## config.mk

```make
export PLATFORM = asap7
export DESIGN_NAME = h_gate_scheduler
export DESIGN_NICKNAME = d
export VERILOG_FILES = /design/src/rtl/h_gate_scheduler.sv
export SDC_FILE = /design/constraint.sdc
export NUM_CORES = 1
export LEC_CHECK = 0
export BUFFER_PORTS_ARGS = -buffer_cell BUFx2_ASAP7_75t_R
export CAP_MARGIN = 10
export CORE_MARGIN = 2.5
export CORE_UTILIZATION = 45
export CORNER = BC
export DETAILED_ROUTE_END_ITERATION = 10
export PLACE_DENSITY_LB_ADDON = 0.05
export RECOVER_POWER = 25
export SKIP_CTS_REPAIR_TIMING = 1
export SLEW_MARGIN = 20
export SYNTH_ARGS = -nofsm -noshare
export SYNTH_HDL_FRONTEND = slang
export SYNTH_SLANG_ARGS = --single-unit
```

## constraint.sdc

```tcl
# times in ps, capacitances in fF
create_clock -name clk -period 380 [get_ports clk]
set_input_delay 38 -clock clk [delete_from_list [all_inputs] [get_ports clk]]
set_output_delay 38 -clock clk [all_outputs]
set_load 0.5 [all_outputs]
```

## src/rtl/h_gate_scheduler.sv

```systemverilog
// Round-robin issue scheduler for one shared H datapath; 5-cycle accept-to-result latency.
// Ready is gated only by reset, flush and request presence; results never backpressure.
module h_gate_scheduler #(
    parameter int NUM_REQ     = 4,
    parameter int H_LAT       = 3,
    parameter int TOTAL_WIDTH = 4,
    parameter int TAG_W       = (NUM_REQ > 2) ? $clog2(NUM_REQ) : 1,
    parameter int OPW         = 4 * TOTAL_WIDTH
) (
    input  logic                     clk,
    input  logic                     rst,
    input  logic                     flush,
    input  logic [NUM_REQ-1:0]       req_valid,
    input  logic [NUM_REQ*OPW-1:0]   req_data,
    output logic [NUM_REQ-1:0]       req_ready,
    output logic                     h_rst_n,
    output logic [OPW-1:0]           h_op,
    input  logic [OPW-1:0]           h_res,
    output logic                     res_valid,
    output logic [TAG_W-1:0]         res_tag,
    output logic [OPW-1:0]           res_data,
    output logic                     idle
);

    localparam int DL = 1 + H_LAT;

    logic [TAG_W-1:0]     ptr;
    logic [TAG_W-1:0]     ptr_nxt;
    logic [TAG_W-1:0]     gidx;
    logic                 found;
    logic                 accept;
    logic [2*NUM_REQ-1:0] dbl;
    logic [2*NUM_REQ-1:0] rot;
    logic [TAG_W:0]       gsum;
    logic [TAG_W:0]       nsum;

    logic [DL-1:0]        dl_vld;
    logic [TAG_W-1:0]     dl_tag [DL];

    assign h_rst_n = ~rst;

    // Rotate the request vector so bit 0 is the requester at the pointer.
    always_comb begin
        dbl   = {req_valid, req_valid};
        rot   = dbl >> ptr;
        found = 1'b0;
        gsum  = '0;
        for (int k = 0; k < NUM_REQ; k++) begin
            if (!found && rot[k]) begin
                found = 1'b1;
                gsum  = {1'b0, ptr} + (TAG_W+1)'(k);
            end
        end
        if (gsum >= (TAG_W+1)'(NUM_REQ)) begin
            gsum = gsum - (TAG_W+1)'(NUM_REQ);
        end
        gidx = gsum[TAG_W-1:0];

        nsum = {1'b0, gidx} + (TAG_W+1)'(1);
        if (nsum >= (TAG_W+1)'(NUM_REQ)) begin
            nsum = '0;
        end
        ptr_nxt = nsum[TAG_W-1:0];
    end

    always_comb begin
        req_ready = '0;
        if (found && !flush && !rst) begin
            req_ready = NUM_REQ'(1) << gidx;
        end
    end

    assign accept = |(req_valid & req_ready);

    always_ff @(posedge clk or posedge rst) begin
        if (rst) begin
            ptr  <= '0;
            h_op <= '0;
        end else if (accept) begin
            ptr  <= ptr_nxt;
            h_op <= req_data[gidx*OPW +: OPW];
        end
    end

    // Tags shift even during flush; the cleared valids make them don't-care.
    always_ff @(posedge clk or posedge rst) begin
        if (rst) begin
            dl_vld    <= '0;
            res_valid <= 1'b0;
            res_tag   <= '0;
            res_data  <= '0;
            for (int i = 0; i < DL; i++) begin
                dl_tag[i] <= '0;
            end
        end else begin
            if (flush) begin
                dl_vld    <= '0;
                res_valid <= 1'b0;
            end else begin
                dl_vld    <= {dl_vld[DL-2:0], accept};
                res_valid <= dl_vld[DL-1];
            end
            dl_tag[0] <= gidx;
            for (int i = 1; i < DL; i++) begin
                dl_tag[i] <= dl_tag[i-1];
            end
            res_tag  <= dl_tag[DL-1];
            res_data <= h_res;
        end
    end

    assign idle = ~(|dl_vld | res_valid);

endmodule

```

==> impl_metrics.json <==
{
  "clk_latency_ps": 42,
  "max_freq_mhz": 3100,
  "clock_sinks": 49,
  "rsz0062_at_grt": "false",
  "yosys.area_share.xor_xnor_pct": 0.437,
  "dieArea_um2": 197,
  "yosys.area.top_type_share_pct": 50.6,
  "grt_pass1_wl_mm": 1.48,
  "cp.arrival_ps": 284,
  "num_rows": 32,
  "ff2ff_path_depth": 5,
  "fin_tns_setup_ps": 0,
  "cts_buffer_depth": 2,
  "die_width_um": 14.0,
  "grt_max_degree": 50,
  "p_comb_share_pct": 47.6,
  "hold_violations": 0,
  "cp_num_buf_inv": 2,
  "hp-class": "primary input to register",
  "finalWirelength_mm": 1.04,
  "layout_worst_path_cycle_share_pct": 84.8,
  "p_int_mw": 0.456,
  "finalSetupViolations": 0,
  "power.share.sequential_pct": 38.7,
  "fin_total_pwr_mw": 0.699,
  "synth_compound_area_share_pct": 32.6,
  "vias": 3128,
  "timing.slew.headroom_pct": 53.1,
  "coreArea_um2": 77.4,
  "grt_usage_pct": 5.92,
  "max_cap_violations": 0,
  "ctsHtreeMaxLevel": 2,
  "die_y_um": 14.0,
  "crit_required_ps": 342,
  "path_cells": "INVx1, AOI221x1, OA21x2, AND2x2, AND2x2, BUFx2",
  "synth_area_leaders": "DFFASRHQNx1 (51%), OA211x2 (14%), AO221x1 (6.7%)",
  "initial_core_util_pct": 47.4,
  "wl_per_cell_um": 2.09,
  "netlist_instances": 251,
  "cp_common_cell": "AND2x2",
  "final_antenna_net_count": 0,
  "critPathSlowestCell": "DFFASRHQNx1",
  "tightest_slew_ps": 150,
  "ir_worst_vdd_mv": 3.50,
  "clock_skew_ps": 4.40,
  "first_pass_iters": 4,
  "yosys.area_share.simple_pct": 5.40,
  "antenna_cells": 0,
  "synth_comb_area_leader": "compound AO/OA/AOI/OAI gates",
  "syn_area_per_cell_um2": 0.146,
  "power_density_nw_per_um2": 13900,
  "seq_area_um2": 18.6,
  "period_needed_ps": 322,
  "num_io_pins": 128,
  "hold_depth": 2,
  "start_kind": "register",
  "p_leak_nw": 21.8,
  "dp_hpwl_um": 845,
  "cts_buffers": 5,
  "final_nets": 519,
  "synthToLayoutAreaGrowth_pct": 37.3,
  "cts_tree": "done",
  "crit_cells": 6,
  "yosysWarnings": 1,
  "switchingPower_mw": 0.243,
  "synth_seq_area_share_pct": 50.6,
  "setup.worst_path.class": "register to output pin",
  "cp-end-kind": "output pin",
  "ys_ff_latch": 49,
  "synth_cell_types": 24,
  "drt-initial-drc-count": 120,
  "drive_above_1_share_pct": 51.0,
  "cp_top_family": "compound AO/OA/AOI/OAI gates",
  "switching_share_pct": 34.8,
  "power_frac_clock_pct": 13.7,
  "yosys.area.top_type": "DFFASRHQNx1",
  "outcome": "finished clean",
  "max_stage_delay_ps": 61,
  "place_congestion": 0.499,
  "vias_per_cell": 6.29,
  "clk_pin_slew_worst_paths_ps": 33,
  "multi_input_area_um2": 14.1,
  "gr-total-overflow": 0,
  "slew_violations": 0,
  "fill_cells": 450,
  "crit_fanout": 27,
  "grt_pass1_vias": 2775,
  "synth_fa_ha_area_share_pct": 0,
  "netlist_area_um2": 36.7,
  "cts-root-buf": "BUFx2",
  "drc_errors": 0,
  "port_buffers": 127
}
==> cell type report <==
type / instances / area share (%)
multi-input combinational: 127 / 28.0
timing repair buffer: 147 / 21.2
inverter: 53 / 4.63
tie: 49 / 4.25
sequential: 49 / 36.8
clock buffer: 6 / 1.07
clock inverter: 2 / 0.318
tap: 64 / 3.70
==> power groups by stage <==
stage / registers, mW / clock network (mW) / logic, mW
2_1_floorplan: 0.271 / 0 / 0.261
3_3_place_gp: 0.275 / 0 / 0.329
3_5_place_dp: 0.276 / 0 / 0.331
4_1_cts: 0.271 / 0.0979 / 0.332
5_1_grt: 0.273 / 0.102 / 0.353
6_report: 0.271 / 0.0957 / 0.333
==> worst reg2reg max path, stage delays in order (launching register included) <==
cell	delay (ps)
DFFASRHQNx1	61
INVx1	22
AOI221x1	41
OA21x2	59
XNOR2x2	33
OA21x2	16
==> stage by stage <==
| stage | utilization, % | worst slack, ps | cell area [um2] | cells | hold WS (ps) |
|---|---|---|---|---|---|
| final | 65.1 | 57.6 | 50.4 | 497 | 3.76 |
| after global placement | 62.4 | 116 | 48.4 | 470 | 31.0 |
| after detailed placement | 62.4 | 111 | 48.4 | 470 | 31.2 |
| after floorplan | - | 156 | 38.8 | 299 | 28.0 |
| after global routing | 65.1 | 48.3 | 50.4 | 497 | 0.0854 |
| after CTS | 63.3 | 59.5 | 49.1 | 478 | -9.25 |
==> cell usage after synthesis <==
| master | number |
|---|---|
| NAND2x1 | 2 |
| OR3x1 | 1 |
| BUFx2 | 19 |
| OAI21x1 | 2 |
| XNOR2x2 | 1 |
| AO22x1 | 1 |
| AO221x1 | 17 |
| AND2x2 | 3 |
| OA211x2 | 45 |
| NOR2x1 | 9 |
| AO21x1 | 23 |
| TIEHIx1 | 1 |
| AOI21x1 | 1 |
| AND5x1 | 1 |
| AOI221x1 | 2 |
| INVx2 | 1 |
| BUFx6f | 2 |
| AND3x1 | 2 |
| OR3x2 | 1 |
| OR2x2 | 2 |
| INVx1 | 52 |
| OA21x2 | 13 |
| OR4x1 | 1 |
| DFFASRHQNx1 | 49 |
==> final timing paths <==
path / startpoint / end / slack, ps
max in group asynchronous: rst / h_op[9] / 302
worst max-delay path: ptr[1] / req_ready[3] / 58
worst max register to register: ptr[1] / ptr[1] / 139
min in group asynchronous: rst / res_data[14] / 45
worst min register to register: dl_tag[0] / res_tag[0] / 28
worst min-delay path: h_res[15] / res_data[15] / 4
==> sequential cells by signal, summed over array words and instances (netlist names) <==
name and count:
dl_tag 8, dl_vld 4, h_op 16, ptr 2
res_data 16, res_tag 2, res_valid 1
==> cells in the final DEF (no fill, tap or decap) <==
master / Yosys / routed
OAI21x1: 2 / 2
INVx2: 1 / 1
AO221x1: 17 / 17
AND5x1: 1 / 1
OR2x2: 2 / 2
INVx4: 0 / 1
INVx1: 52 / 52
AO21x1: 23 / 23
NOR2x1: 9 / 9
BUFx2: 19 / 152
OA211x2: 45 / 45
INVx3: 0 / 1
AO22x1: 1 / 1
TIEHIx1: 1 / 49
NAND2x1: 2 / 2
OR4x1: 1 / 1
AND2x2: 3 / 3
AND3x1: 2 / 2
OR3x2: 1 / 1
AOI21x1: 1 / 1
OA21x2: 13 / 13
OR3x1: 1 / 1
BUFx8: 0 / 1
AOI221x1: 2 / 2
DFFASRHQNx1: 49 / 49
XNOR2x2: 1 / 1
==> cell families (layout without fill, tap and decap cells) <==
logic type                after synthesis  after routing
and+or+nand+nor                        22             22
DFF                                    49             49
AOI/OAI and AO/OA                     104            104
buffers and inverters                  74            208
xor gates and xnor gates                1              1
other                                   1             49
==> metal layers <==
metal	vias to the layer above	global-route usage [%]	wire length, um	part of all wire [%]
M1	1187	-	-	-
M2	1617	10.3	321	31
M3	237	10.6	441	43
M4	87	3.91	143	14
M5	0	4.68	131	13
M6	0	0	0	0
M7	-	0	0	0
Note: power is estimated with default switching activity, not from simulation.
